==> src/rtl/rcv_cu_pkg.sv <==
// Shared definitions for the UART receive control unit: FSM encoding and the
// byte/sample widths that the transmit control unit also relies on.
package rcv_cu_pkg;

   localparam int BYTE_W   = 8;
   localparam int SAMPLE_W = 16;

   // 2'b11 is unused and recovers to WAIT_LSB.
   typedef enum logic [1:0] {
      WAIT_LSB = 2'b00,
      WAIT_MSB = 2'b01,
      HOLD     = 2'b10
   } rcv_state_e;

endpackage : rcv_cu_pkg

==> src/rtl/rcv_cu_if.sv <==
// Byte-in / sample-out bundle between the UART receiver, the receive control
// unit and the FIR input. "slave" is the control unit, "master" its environment.
interface rcv_cu_if #(
   parameter int OVR_CNT_W = 8
);
   import rcv_cu_pkg::*;

   logic                   RxD_data_ready;
   logic [BYTE_W-1:0]      RxD_data;
   logic                   FIR_ready;
   logic [SAMPLE_W-1:0]    FIR_in;
   logic                   FIR_in_valid;
   logic                   overrun;
   logic [OVR_CNT_W-1:0]   ovr_cnt;
   logic                   timeout;

   modport master (
      output RxD_data_ready, RxD_data, FIR_ready,
      input  FIR_in, FIR_in_valid, overrun, ovr_cnt, timeout
   );

   modport slave (
      input  RxD_data_ready, RxD_data, FIR_ready,
      output FIR_in, FIR_in_valid, overrun, ovr_cnt, timeout
   );

endinterface : rcv_cu_if

==> src/rtl/rcv_cu_sat_counter.sv <==
// Parameterised-width saturating incrementer with synchronous active-low clear;
// holds at all-ones once reached.
module sat_counter #(
   parameter int W = 8
) (
   input  logic         clk,
   input  logic         clr_n,
   input  logic         inc,
   output logic [W-1:0] count
);

   logic [W-1:0] count_q;
   logic [W-1:0] count_d;

   always_comb begin
      count_d = count_q;
      if (inc && (count_q != {W{1'b1}})) begin
         count_d = count_q + W'(1);
      end
   end

   always_ff @(posedge clk) begin
      if (!clr_n) begin
         count_q <= '0;
      end else begin
         count_q <= count_d;
      end
   end

   assign count = count_q;

endmodule : sat_counter

==> src/rtl/rcv_cu.sv <==
// Receive control unit: pairs UART bytes (LSB then MSB) into 16-bit FIR samples
// with valid/ready hand-off. Define RCV_TIMEOUT_EN to add the inter-byte timeout.
module rcv_cu
   import rcv_cu_pkg::*;
#(
   parameter int DATA_W      = SAMPLE_W,
   parameter int TIMEOUT_CYC = 100000,
   parameter int OVR_CNT_W   = 8
) (
   input  logic    clk,
   input  logic    rst,
   rcv_cu_if.slave bus
);

   rcv_state_e             state_q;
   rcv_state_e             state_d;
   logic [BYTE_W-1:0]      lsb_q;
   logic [BYTE_W-1:0]      lsb_d;
   logic [DATA_W-1:0]      fir_in_q;
   logic [DATA_W-1:0]      fir_in_d;
   logic                   fir_in_valid_q;
   logic                   fir_in_valid_d;
   logic                   overrun_q;
   logic                   overrun_d;
   logic                   timeout_q;
   logic                   timeout_d;
   logic                   ovr_inc;
   logic                   tmo_hit;
   logic [OVR_CNT_W-1:0]   ovr_cnt;

   always_comb begin
      state_d        = state_q;
      lsb_d          = lsb_q;
      fir_in_d       = fir_in_q;
      fir_in_valid_d = fir_in_valid_q;
      overrun_d      = 1'b0;
      timeout_d      = 1'b0;
      ovr_inc        = 1'b0;

      case (state_q)
         WAIT_LSB: begin
            if (bus.RxD_data_ready) begin
               lsb_d   = bus.RxD_data;
               state_d = WAIT_MSB;
            end
         end
         WAIT_MSB: begin
            // A strobe arriving on the expiry cycle is taken as the MSB.
            if (bus.RxD_data_ready) begin
               fir_in_d       = {bus.RxD_data, lsb_q};
               fir_in_valid_d = 1'b1;
               state_d        = HOLD;
            end else if (tmo_hit) begin
               timeout_d = 1'b1;
               state_d   = WAIT_LSB;
            end
         end
         HOLD: begin
            if (bus.FIR_ready) begin
               fir_in_valid_d = 1'b0;
               if (bus.RxD_data_ready) begin
                  lsb_d   = bus.RxD_data;
                  state_d = WAIT_MSB;
               end else begin
                  state_d = WAIT_LSB;
               end
            end else if (bus.RxD_data_ready) begin
               overrun_d = 1'b1;
               ovr_inc   = 1'b1;
            end
         end
         default: begin
            fir_in_valid_d = 1'b0;
            state_d        = WAIT_LSB;
         end
      endcase
   end

   always_ff @(posedge clk) begin
      if (!rst) begin
         state_q        <= WAIT_LSB;
         lsb_q          <= '0;
         fir_in_q       <= '0;
         fir_in_valid_q <= 1'b0;
         overrun_q      <= 1'b0;
         timeout_q      <= 1'b0;
      end else begin
         state_q        <= state_d;
         lsb_q          <= lsb_d;
         fir_in_q       <= fir_in_d;
         fir_in_valid_q <= fir_in_valid_d;
         overrun_q      <= overrun_d;
         timeout_q      <= timeout_d;
      end
   end

   sat_counter #(
      .W(OVR_CNT_W)
   ) u_ovr_cnt (
      .clk   (clk),
      .clr_n (rst),
      .inc   (ovr_inc),
      .count (ovr_cnt)
   );

`ifdef RCV_TIMEOUT_EN
   localparam int TMO_W = $clog2(TIMEOUT_CYC + 1);

   logic [TMO_W-1:0] tmo_cnt;
   logic             tmo_clr_n;
   logic             tmo_inc;

   // Restart the count on every entry into WAIT_MSB, from either direction.
   assign tmo_clr_n = rst && !((state_d == WAIT_MSB) && (state_q != WAIT_MSB));
   assign tmo_inc   = (state_q == WAIT_MSB);

   sat_counter #(
      .W(TMO_W)
   ) u_tmo_cnt (
      .clk   (clk),
      .clr_n (tmo_clr_n),
      .inc   (tmo_inc),
      .count (tmo_cnt)
   );

   assign tmo_hit = (tmo_cnt == TMO_W'(TIMEOUT_CYC - 1));
`else
   logic unused_timeout_cfg;
   assign unused_timeout_cfg = (TIMEOUT_CYC > 0);
   assign tmo_hit            = 1'b0;
`endif

   assign bus.FIR_in       = fir_in_q;
   assign bus.FIR_in_valid = fir_in_valid_q;
   assign bus.overrun      = overrun_q;
   assign bus.ovr_cnt      = ovr_cnt;
   assign bus.timeout      = timeout_q;

endmodule : rcv_cu

==> src/flat_wrapper.sv <==
// flat-port wrapper written by rule: the top's interface ports become plain ports
module rcv_cu_flat import rcv_cu_pkg::*;
#(
   parameter int DATA_W      = SAMPLE_W,
   parameter int TIMEOUT_CYC = 100000,
   parameter int OVR_CNT_W   = 8
)
  (clk, rst, bus_RxD_data_ready, bus_RxD_data, bus_FIR_ready, bus_FIR_in, bus_FIR_in_valid, bus_overrun, bus_ovr_cnt, bus_timeout);
  rcv_cu_if #(.OVR_CNT_W(OVR_CNT_W)) bus_i ();
  input  logic clk;
  input  logic rst;
  input wire logic [$bits(bus_i.RxD_data_ready)-1:0] bus_RxD_data_ready;
  input wire logic [$bits(bus_i.RxD_data)-1:0] bus_RxD_data;
  input wire logic [$bits(bus_i.FIR_ready)-1:0] bus_FIR_ready;
  output wire logic [$bits(bus_i.FIR_in)-1:0] bus_FIR_in;
  output wire logic [$bits(bus_i.FIR_in_valid)-1:0] bus_FIR_in_valid;
  output wire logic [$bits(bus_i.overrun)-1:0] bus_overrun;
  output wire logic [$bits(bus_i.ovr_cnt)-1:0] bus_ovr_cnt;
  output wire logic [$bits(bus_i.timeout)-1:0] bus_timeout;
  assign bus_i.RxD_data_ready = bus_RxD_data_ready;
  assign bus_i.RxD_data = bus_RxD_data;
  assign bus_i.FIR_ready = bus_FIR_ready;
  assign bus_FIR_in = bus_i.FIR_in;
  assign bus_FIR_in_valid = bus_i.FIR_in_valid;
  assign bus_overrun = bus_i.overrun;
  assign bus_ovr_cnt = bus_i.ovr_cnt;
  assign bus_timeout = bus_i.timeout;
  rcv_cu #(.DATA_W(DATA_W), .TIMEOUT_CYC(TIMEOUT_CYC), .OVR_CNT_W(OVR_CNT_W)) u_core (.clk(clk), .rst(rst), .bus(bus_i));
endmodule
==> config.mk <==
export PLATFORM = ihp-sg13g2
export DESIGN_NAME = rcv_cu_flat
export DESIGN_NICKNAME = d
export VERILOG_FILES = /design/src/rtl/rcv_cu_pkg.sv /design/src/rtl/rcv_cu_if.sv /design/src/rtl/rcv_cu_sat_counter.sv /design/src/rtl/rcv_cu.sv /design/src/flat_wrapper.sv
export SDC_FILE = /design/constraint.sdc
export NUM_CORES = 1
export LEC_CHECK = 0
export ABC_AREA = 1
export BUFFER_PORTS_ARGS = -buffer_cell sg13g2_buf_2
export CORE_ASPECT_RATIO = 1.5
export CORE_UTILIZATION = 50
export DETAILED_ROUTE_END_ITERATION = 8
export GPL_TIMING_DRIVEN = 0
export PLACE_DENSITY = 0.75
export SETUP_SLACK_MARGIN = 0.4
export SLEW_MARGIN = 20
export SYNTH_ARGS = -nofsm -noshare
export SYNTH_HDL_FRONTEND = slang
export SYNTH_HIERARCHICAL = 1
export SYNTH_SLANG_ARGS = --single-unit
==> constraint.sdc <==
create_clock -name clk -period 1.3 [get_ports clk]
set_input_delay 0.065 -clock clk [delete_from_list [all_inputs] [get_ports clk]]
set_output_delay 0.065 -clock clk [all_outputs]
set_load 0.01 [all_outputs]
==> flow_summary.json, run 1 <==
{
  "area_growth_syn_to_layout_pct": 32.4,
  "worst-endpoint-required_ns": 1.39,
  "antenna_found_initial": 0,
  "cts_made_buffers": 9,
  "grt_max_degree": 9,
  "cp_slowest_stage_delay_ns": 0.20,
  "syn-cell-area_um2": 3250,
  "crit_start": "u_core/u_ovr_cnt/count[0]",
  "vdd_drop_max_mv": 5.60,
  "crit_top_cell": "buf_1",
  "drv_cap": 0,
  "rsz0062_at_grt": "yes",
  "cts_sinks": 36,
  "worstPathMaxFanout": 3,
  "synth-seq-cells": 36,
  "wl_metal4_um": 241,
  "design_area_um2": 4300,
  "antenna_cells": 0,
  "path_cells": "nand2_2 -> nor3_2 -> buf_1 -> buf_1 -> xnor2_1 -> nand3_1 -> a21oi_1",
  "fin_tns_setup_ns": 0,
  "cts_tree": "done",
  "drt_wl_total_um": 5890,
  "timing.final.crit_share_pct": 72.9,
  "grt_pass1_wl_um": 9320,
  "r2r-start": "u_core/u_ovr_cnt/count[0]",
  "vias_per_cell": 4.78,
  "first_pass_iters": 4,
  "syn_inst": 223,
  "hold_path_class": "in -> reg",
  "die_w_um": 101,
  "setup_violations": 0,
  "grt_busiest_layer": "Metal2",
  "portBuffers": 37,
  "post_drt_wl_per_cell_um": 17.6,
  "metal4_usage_pct": 0.186,
  "ctsHoldBuffers": 0,
  "postPlaceCellArea_um2": 3900,
  "power_density_nw_per_um2": 534,
  "fin_crit_ns": 0.947,
  "metal3_length_um": 2180,
  "synth.distinct_cells": 19,
  "cts_buffer_depth": 2,
  "slowest_stage": "dfrbpq_2",
  "root_buffer": "buf_4",
  "cp_top_family": "simple AND/OR/NAND/NOR gates",
  "drive_above_1_share_pct": 23.9,
  "initial_core_util_pct": 52.7,
  "drt_iter0_markers": 82,
  "p_leak_nw": 135,
  "criticalPathCategory": "reg -> reg",
  "skew_ns": 0.00407,
  "endpoint_kind": "flop",
  "rows": 25,
  "globalRouteOverflowTotal": 0,
  "wl_metal2_um": 3470,
  "nWellTaps": 0,
  "io_pins": 39,
  "grt_util_metal2_pct": 19.4,
  "drcViolationCount": 0,
  "h-tree-depth": 3,
  "nets": 345,
  "clk_pin_slew_ns": 0.04,
  "cp-start-kind": "flop",
  "nFillCells": 332,
  "fmax_mhz": 1060,
  "use_metal3_pct": 7.93,
  "globalplace.congestion": 0.481,
  "grt_pass1_vias": 1576,
  "design.die.area_um2": 13500,
  "slew-limit-headroom_pct": 93.7,
  "die_y_um": 134,
  "finalHoldViolCount": 0,
  "worst_pin_slew_ns": 0.158,
  "avgSynthCellArea_um2": 14.6,
  "drv_fanout": 0,
  "outcome": "complete, no violations",
  "ys.warnings.count": 5,
  "ant_nets": 0,
  "track_usage_pct": 6.40,
  "min-delay-start": "rst",
  "yosysSeqAreaShare_pct": 54.2,
  "drv_slew": 0,
  "num_vias": 1602,
  "clk_latency_ns": 0.22,
  "cp_data_arrival_time_ns": 1.04,
  "crit_buf_inv": 2,
  "dp_hpwl_um": 4490,
  "core_um2": 6170
}
final cells by class:
| cell class | instances | area (um^2) | area share (%) |
|---|---|---|---|
| Inverter | 30 | 171 | 3.96 |
| Sequential cell | 36 | 1770 | 41.2 |
| Tie cell | 37 | 269 | 6.24 |
| Multi-Input combinational cell | 147 | 1230 | 28.6 |
| Buffer | 7 | 99.8 | 2.32 |
| Clock buffer | 9 | 131 | 3.04 |
| Clock inverter | 4 | 21.8 | 0.506 |
| Timing Repair Buffer | 65 | 608 | 14.1 |
worst min-delay path, stage by stage:
cell and delay, ns:
buf_2 0.08, nand2_1 0.05, nor2_1 0.03
power breakdown:
group | switching (mW) | total [mW] | internal, mW
Sequential | 0.0145 | 1.58 | 1.57
Clock | 0.252 | 0.515 | 0.263
Combinational | 0.110 | 0.206 | 0.0958
Total | 0.376 | 2.30 | 1.92
cell usage in the layout (no fill, tap or decap), types with 4 or more instances in the layout:
cell      instances
nand2_1          56
buf_2            40
nor2_1           36
tiehi            36
inv_1            32
dfrbpq_1         30
buf_1            24
nand3_1          15
buf_4            11
a21oi_1          10
nor2b_1           8
nand2_2           7
buf_8             6
dfrbpq_2          6
nor2_2            4
repair_timing:
item / CTS / global route
cloned: 0 / 0
pin swaps: 11 / 6
endpoints found under the setup margin: 30 / 32
gates resized for setup: 16 / 9
setup buffers: 12 / 8
state kept, by name (all words and copies together) (netlist names):
register	cells
u_core/state_q	2
u_core/bus.FIR_in	16
u_core/u_ovr_cnt/count	8
u_core/bus.FIR_in_valid	1
u_core/lsb_q	8
u_core/bus.overrun	1
cells in the mapped netlist, drive strengths merged:
master / count / area [um^2]
a21oi: 10 / 90.7
buf: 7 / 99.8
dfrbpq: 36 / 1760
inv: 30 / 169
nand2: 63 / 475
nand3: 15 / 136
nand4: 1 / 10.9
nor2: 40 / 298
nor2b: 9 / 81.6
nor3: 5 / 52.6
o21ai: 1 / 9.07
tiehi: 2 / 14.5
tielo: 1 / 7.26
xnor2: 3 / 43.5
stage by stage:
stage               hold slack (ns)  worst slack, ns  total power, mW  util (%)  cells
finish                       0.0349            0.353             2.30      69.8    335
global route                 0.0140            0.296             2.39      69.8    335
CTS                          0.0215            0.396             2.30      68.1    327
detailed placement            0.256            0.177             1.78      63.3    302
global placement              0.252            0.225             1.77      62.3    294
floorplan                     0.151            0.360             1.72         -    257
cell families after synthesis:
| family | Yosys count | synth area share (%) |
|---|---|---|
| other | 3 | 0.670 |
| DFF | 36 | 54.2 |
| AOI/OAI and AO/OA | 11 | 3.07 |
| buffers and inverters | 37 | 8.26 |
| and+or+nand+nor | 133 | 32.4 |
| xor gates and xnor gates | 3 | 1.34 |
worst paths after layout:
check	to	slack, ns	depth (start not counted)
worst max-delay path	u_core/u_ovr_cnt/count[4]	0.35	7
worst min-delay path	u_core/u_ovr_cnt/count[1]	0.03	3
worst max register to register	u_core/u_ovr_cnt/count[4]	0.35	7
worst min register to register	u_core/bus.FIR_in[7]	0.31	2
metal layers:
metal   vias to the layer above  share of wire [%]
Metal5                        -              0.034
Metal3                       37                 37
Metal1                      886                  -
Metal2                      677                 59
Metal4                        2                4.1
Power figures use the tool's default switching activity.
==> run 2: changes to the inputs <==
clock period = 0.9 ns   (was 1.3 ns; I/O delays follow)
==> run 2 against run 1 <==
Compared with the run above: highest routed layer is now Metal4; clock power is 60% higher; die area stayed put; final cell count is 13% higher; sequential share of layout area is 8.1 points lower; clock-buffer cell count is 3 higher; cell area is 26% higher; the run now ends with negative setup slack unresolved; critical path type unchanged; worst hold slack worse by 0.029 ns; largest cell class unchanged; first-iteration DRC count is 71% higher; setup slack worse by 0.65 ns; routed wire length is 45% higher.
==> flow_summary.json, run 2 (synthesis results as in run 1) <==
{
  "io_pins": 39,
  "root_buffer": "buf_4",
  "post_drt_wl_per_cell_um": 22.6,
  "fin_crit_ns": 1.19,
  "die_y_um": 134,
  "power_mw": 3.62,
  "track_usage_pct": 7.45,
  "drive_above_1_share_pct": 44.2,
  "design.die.area_um2": 13500,
  "nets": 385,
  "cp_data_arrival_time_ns": 1.28,
  "globalplace.congestion": 0.491,
  "wl_metal2_um": 5110,
  "first_pass_iters": 4,
  "rr_worst_depth": 7,
  "finalHoldViolCount": 0,
  "antenna_found_initial": 0,
  "layout_common_cells": "53 x buf_1, 41 x nand2_2, 36 x tiehi",
  "nFillCells": 195,
  "drv_fanout": 0,
  "nWellTaps": 0,
  "holdPathStages": 3,
  "die_w_um": 101,
  "dp_hpwl_um": 4580,
  "portBuffers": 37,
  "cp.depth": 7,
  "violations": "negative setup slack",
  "final_common_cell": "buf_1",
  "crit_top_cell": "nand2_2",
  "core_um2": 6170,
  "cts_sinks": 36,
  "hold_path_class": "in -> reg",
  "metal4_usage_pct": 0.483,
  "drt_iter0_markers": 140,
  "vias_per_cell": 5.20,
  "timing.final.crit_share_pct": 133,
  "fin_ws_ns": -0.294,
  "grt_pass1_wl_um": 10900,
  "dpl_worst_slack_ns": -0.230,
  "initial_core_util_pct": 52.7,
  "grt_util_metal2_pct": 23.2,
  "slew-limit-headroom_pct": 88.8,
  "grt_max_degree": 9,
  "setup_violations": 22,
  "rows": 25,
  "use_metal3_pct": 8.61,
  "grt_busiest_layer": "Metal2",
  "criticalPathCategory": "reg -> reg",
  "clk_latency_ns": 0.23,
  "cp_top_family": "simple AND/OR/NAND/NOR gates",
  "wl_metal4_um": 563,
  "worst-endpoint-required_ns": 0.99,
  "power_density_nw_per_um2": 669,
  "grt_pass1_vias": 1716,
  "ctsHoldBuffers": 0,
  "endpoint_kind": "flop",
  "drv_slew": 0,
  "vdd_drop_max_mv": 4.64,
  "skew_ns": 0.00662,
  "cp-start-kind": "flop",
  "antenna_cells": 0,
  "path_cells": "nand2_2 -> nor3_2 -> nand4_1 -> nand2_2 -> buf_8 -> nand2_2 -> a21oi_2",
  "worst_pin_slew_ns": 0.281,
  "cp_slowest_stage_delay_ns": 0.29,
  "cts_buffer_depth": 2,
  "worstPathMaxFanout": 4,
  "cts_made_buffers": 9,
  "rsz0062_at_grt": "yes",
  "h-tree-depth": 3,
  "drt_wl_total_um": 8550,
  "outcome": "finished with violations",
  "drv_cap": 0,
  "ant_nets": 0,
  "cts_tree": "done",
  "slowest_stage": "nand4_1",
  "fmax_mhz": 838,
  "crit_buf_inv": 1,
  "globalRouteOverflowTotal": 0,
  "num_vias": 1964,
  "area_growth_syn_to_layout_pct": 66.2,
  "clk_pin_slew_ns": 0.04,
  "metal3_length_um": 2880,
  "p_leak_nw": 108,
  "drcViolationCount": 0,
  "largest_register_ffs": 16
}
[run 2: worst paths after layout]
path	start	end	slack, ns
worst min register to register	u_core/bus.FIR_in[0]	u_core/bus.FIR_in[0]	0.32
worst min-delay path	rst	u_core/u_ovr_cnt/count[1]	0.006
worst max-delay path	u_core/u_ovr_cnt/count[1]	u_core/u_ovr_cnt/count[2]	-0.29
worst max register to register	u_core/u_ovr_cnt/count[1]	u_core/u_ovr_cnt/count[2]	-0.29
[run 2: what timing repair did]
item | 4_1_cts | 5_1_grt
pin swaps | 9 | 17
endpoints found under the setup margin | 62 | 62
gates resized for setup | 60 | 60
hold endpoints to repair | 0 | 1
setup buffers | 32 | 28
[run 2: metrics by stage]
| step | hold slack [ns] | utilization [%] | setup TNS (ns) | instances | area (um^2) |
|---|---|---|---|---|---|
| floorplan | 0.131 | - | -0.256 | 257 | 3590 |
| global placement | 0.233 | 63.6 | -1.39 | 294 | 3920 |
| detailed placement | 0.244 | 64.5 | -4.22 | 302 | 3980 |
| CTS | 0.00285 | 77.7 | -0.420 | 350 | 4790 |
| global route | -0.00845 | 87.6 | -3.22 | 378 | 5400 |
| finish | 0.00561 | 87.6 | -2.21 | 378 | 5400 |
[run 2: area by class of cell]
class	count	area [um^2]	share of cell area (%)
buffer	7	143	2.65
clock inverter	4	21.8	0.403
tie	37	269	4.97
sequential	36	1790	33.2
multi-input combinational	147	1470	27.2
clock buffer	12	152	2.82
timing repair buffer	105	1370	25.4
inverter	30	185	3.43
[run 2: power by group]
group / internal, mW / total, mW / switching, mW
Clock: 0.417 / 0.822 / 0.404
Combinational: 0.264 / 0.507 / 0.243
Sequential: 2.26 / 2.29 / 0.0225
[run 2: metal layers]
layer | part of all wire [%] | vias to the layer above
Metal1 | - | 975
Metal5 | 0 | -
Metal4 | 6.6 | 0
Metal3 | 34 | 92
Metal2 | 60 | 897
[run 2: tightest hold or removal path: cells and delay by family]
family | cells | cell delay, ns
buffers and inverters | 1 | 0.08
AND/OR/NAND/NOR | 2 | 0.07
==> run 3: changes to the inputs <==
GPL_TIMING_DRIVEN = unset   (was 0)
==> run 3 against run 2 <==
Compared with the run above: the run still ends with negative setup slack unresolved; worst hold slack improved by 0.0063 ns; utilization down 9.2 points; combinational power decreased by 26%; clock power down 4.3%; flip-flop and latch count did not move; critical path type unchanged; highest routed layer unchanged.
==> flow_summary.json, run 3 (synthesis results as in run 1) <==
{
  "outcome": "finished with violations",
  "violations": "negative setup slack",
  "dp_hpwl_um": 4570,
  "nFillCells": 288,
  "fin_ws_ns": -0.0565,
  "area_growth_syn_to_layout_pct": 48.7,
  "seqPwrFrac_pct": 66.3,
  "worst_pin_slew_ns": 0.148,
  "rows": 25,
  "nets": 374,
  "grt_pass1_wl_um": 10100,
  "path_cells": "nand2_2 -> nor3_2 -> nand4_1 -> nand2_2 -> nand2_1 -> a21oi_1",
  "p_leak_nw": 117,
  "swShare_pct": 17.2,
  "wl_metal2_um": 3960,
  "slew-limit-headroom_pct": 94.1,
  "drive_above_1_share_pct": 33.3,
  "die_w_um": 101,
  "cts_sinks": 36,
  "post_drt_wl_per_cell_um": 17.8,
  "drt_iter0_markers": 76,
  "antenna_cells": 0,
  "rr_worst_depth": 6,
  "final_common_cell": "nand2_1",
  "track_usage_pct": 6.73,
  "portBuffers": 37,
  "cp_data_arrival_time_ns": 1.04,
  "largest_register_ffs": 16,
  "cp.depth": 6,
  "metal3_length_um": 2260,
  "skew_ns": 0.00457,
  "setup_violations": 13,
  "vdd_drop_max_mv": 6.38,
  "finalHoldViolCount": 0,
  "globalplace.congestion": 0.492,
  "drv_cap": 0,
  "clk_pin_slew_ns": 0.04,
  "switchingPower_mw": 0.591,
  "endpoint_kind": "flop",
  "timing.final.crit_share_pct": 106,
  "criticalPathCategory": "reg -> reg",
  "dr.max_layer_used": "Metal4",
  "cp_slowest_stage_delay_ns": 0.22,
  "wl_metal4_um": 289,
  "ctsHoldBuffers": 1,
  "grt_max_degree": 9,
  "first_pass_iters": 4,
  "drcViolationCount": 0,
  "num_vias": 1676,
  "layout_common_cells": "43 x nand2_1, 41 x buf_1, 40 x buf_2",
  "fmax_mhz": 1050,
  "root_buffer": "buf_4",
  "intPower_mw": 2.85,
  "cts_tree": "done",
  "hold_slack_ns": 0.0119,
  "cts_buffer_depth": 2,
  "holdPathStages": 3,
  "cts_made_buffers": 9,
  "p_clk_share_pct": 22.8,
  "clk_latency_ns": 0.22,
  "worst-endpoint-required_ns": 0.98,
  "crit_top_cell": "nand2_2",
  "crit_buf_inv": 0,
  "design.die.area_um2": 13500,
  "design_area_um2": 4840,
  "initial_core_util_pct": 52.7,
  "rsz0062_at_grt": "yes",
  "drv_fanout": 0,
  "vias_per_cell": 4.58,
  "drt_wl_total_um": 6510,
  "h-tree-depth": 3,
  "drv_slew": 0,
  "ant_nets": 0,
  "antenna_found_initial": 0,
  "io_pins": 39,
  "die_y_um": 134,
  "fin_crit_ns": 0.957,
  "power_density_nw_per_um2": 712,
  "core_um2": 6170,
  "p_comb_share_pct": 10.9,
  "grt_pass1_vias": 1691,
  "postPlaceCellArea_um2": 4140,
  "slowest_stage": "dfrbpq_2",
  "worstPathMaxFanout": 7,
  "nWellTaps": 0,
  "hold_path_class": "in -> reg",
  "cp_top_family": "simple AND/OR/NAND/NOR gates",
  "cp-start-kind": "flop",
  "globalRouteOverflowTotal": 0
}
-- run 3: cell types whose count changed in the layout (fill, tap and decap cells not counted), moves of 4 or more --
cell and change:
a21oi_1 +4, a21oi_2 -4, buf_1 -12, buf_16 -7
buf_2 +8, buf_4 +4, buf_8 -6, dfrbpq_1 +6
dfrbpq_2 -6, nand2_1 +21, nand2_2 -21, nor2_1 +10
nor2_2 -10
-- run 3: layout make-up --
| class | count | area [um^2] | share of cell area [%] |
|---|---|---|---|
| inverter | 30 | 176 | 3.64 |
| timing repair buffer | 101 | 1120 | 23.2 |
| sequential | 36 | 1780 | 36.8 |
| tie | 37 | 269 | 5.55 |
| clock inverter | 4 | 21.8 | 0.450 |
| multi-input combinational | 147 | 1320 | 27.3 |
| clock buffer | 11 | 145 | 3.00 |
-- run 3: final timing paths --
| path | slack (ns) | endpoint | startpoint |
|---|---|---|---|
| max reg2reg | -0.06 | u_core/u_ovr_cnt/count[4] | u_core/u_ovr_cnt/count[0] |
| max | -0.06 | u_core/u_ovr_cnt/count[4] | u_core/u_ovr_cnt/count[0] |
| min | 0.01 | u_core/bus.overrun | bus_RxD_data_ready |
| min reg2reg | 0.33 | u_core/u_ovr_cnt/count[5] | u_core/u_ovr_cnt/count[5] |
-- run 3: tightest hold or removal path: cells and delay by family --
| kind | cells | cell delay, ns |
|---|---|---|
| buffers and inverters | 2 | 0.12 |
| and+or+nand+nor | 1 | 0.04 |
-- run 3: layer usage --
metal | up-vias | track usage (%)
Metal1 | 949 | -
Metal2 | 683 | 19.9
Metal3 | 44 | 8.79
Metal4 | 0 | 0
Metal5 | - | 0
-- run 3: power groups by stage --
stage / Sequential, mW / Clock, mW / Combinational, mW
floorplan: 2.31 / 0 / 0.178
global placement: 2.30 / 0 / 0.298
detailed placement: 2.31 / 0 / 0.301
CTS: 2.28 / 0.811 / 0.346
global route: 2.28 / 0.877 / 0.417
finish: 2.28 / 0.787 / 0.375
-- run 3: stage by stage --
stage | total power, mW | utilization (%) | worst slack (ns) | TNS [ns] | instances
5_1_grt | 3.58 | 78.4 | -0.117 | -1.82 | 366
6_report | 3.44 | 78.4 | -0.0565 | -0.200 | 366
4_1_cts | 3.44 | 74.8 | 0.0136 | 0 | 358
3_3_place_gp | 2.60 | 67.2 | 0.0194 | 0 | 319
3_5_place_dp | 2.61 | 67.2 | -0.00563 | -0.00563 | 319
2_1_floorplan | 2.49 | - | -0.0398 | -0.256 | 257
-- run 3: timing repair --
item	in CTS	in global routing
gates cloned	0	0
gates resized for setup	26	20
setup buffers	23	8
setup endpoints to repair	62	62
hold endpoints to repair	2	1
pin swaps	5	6
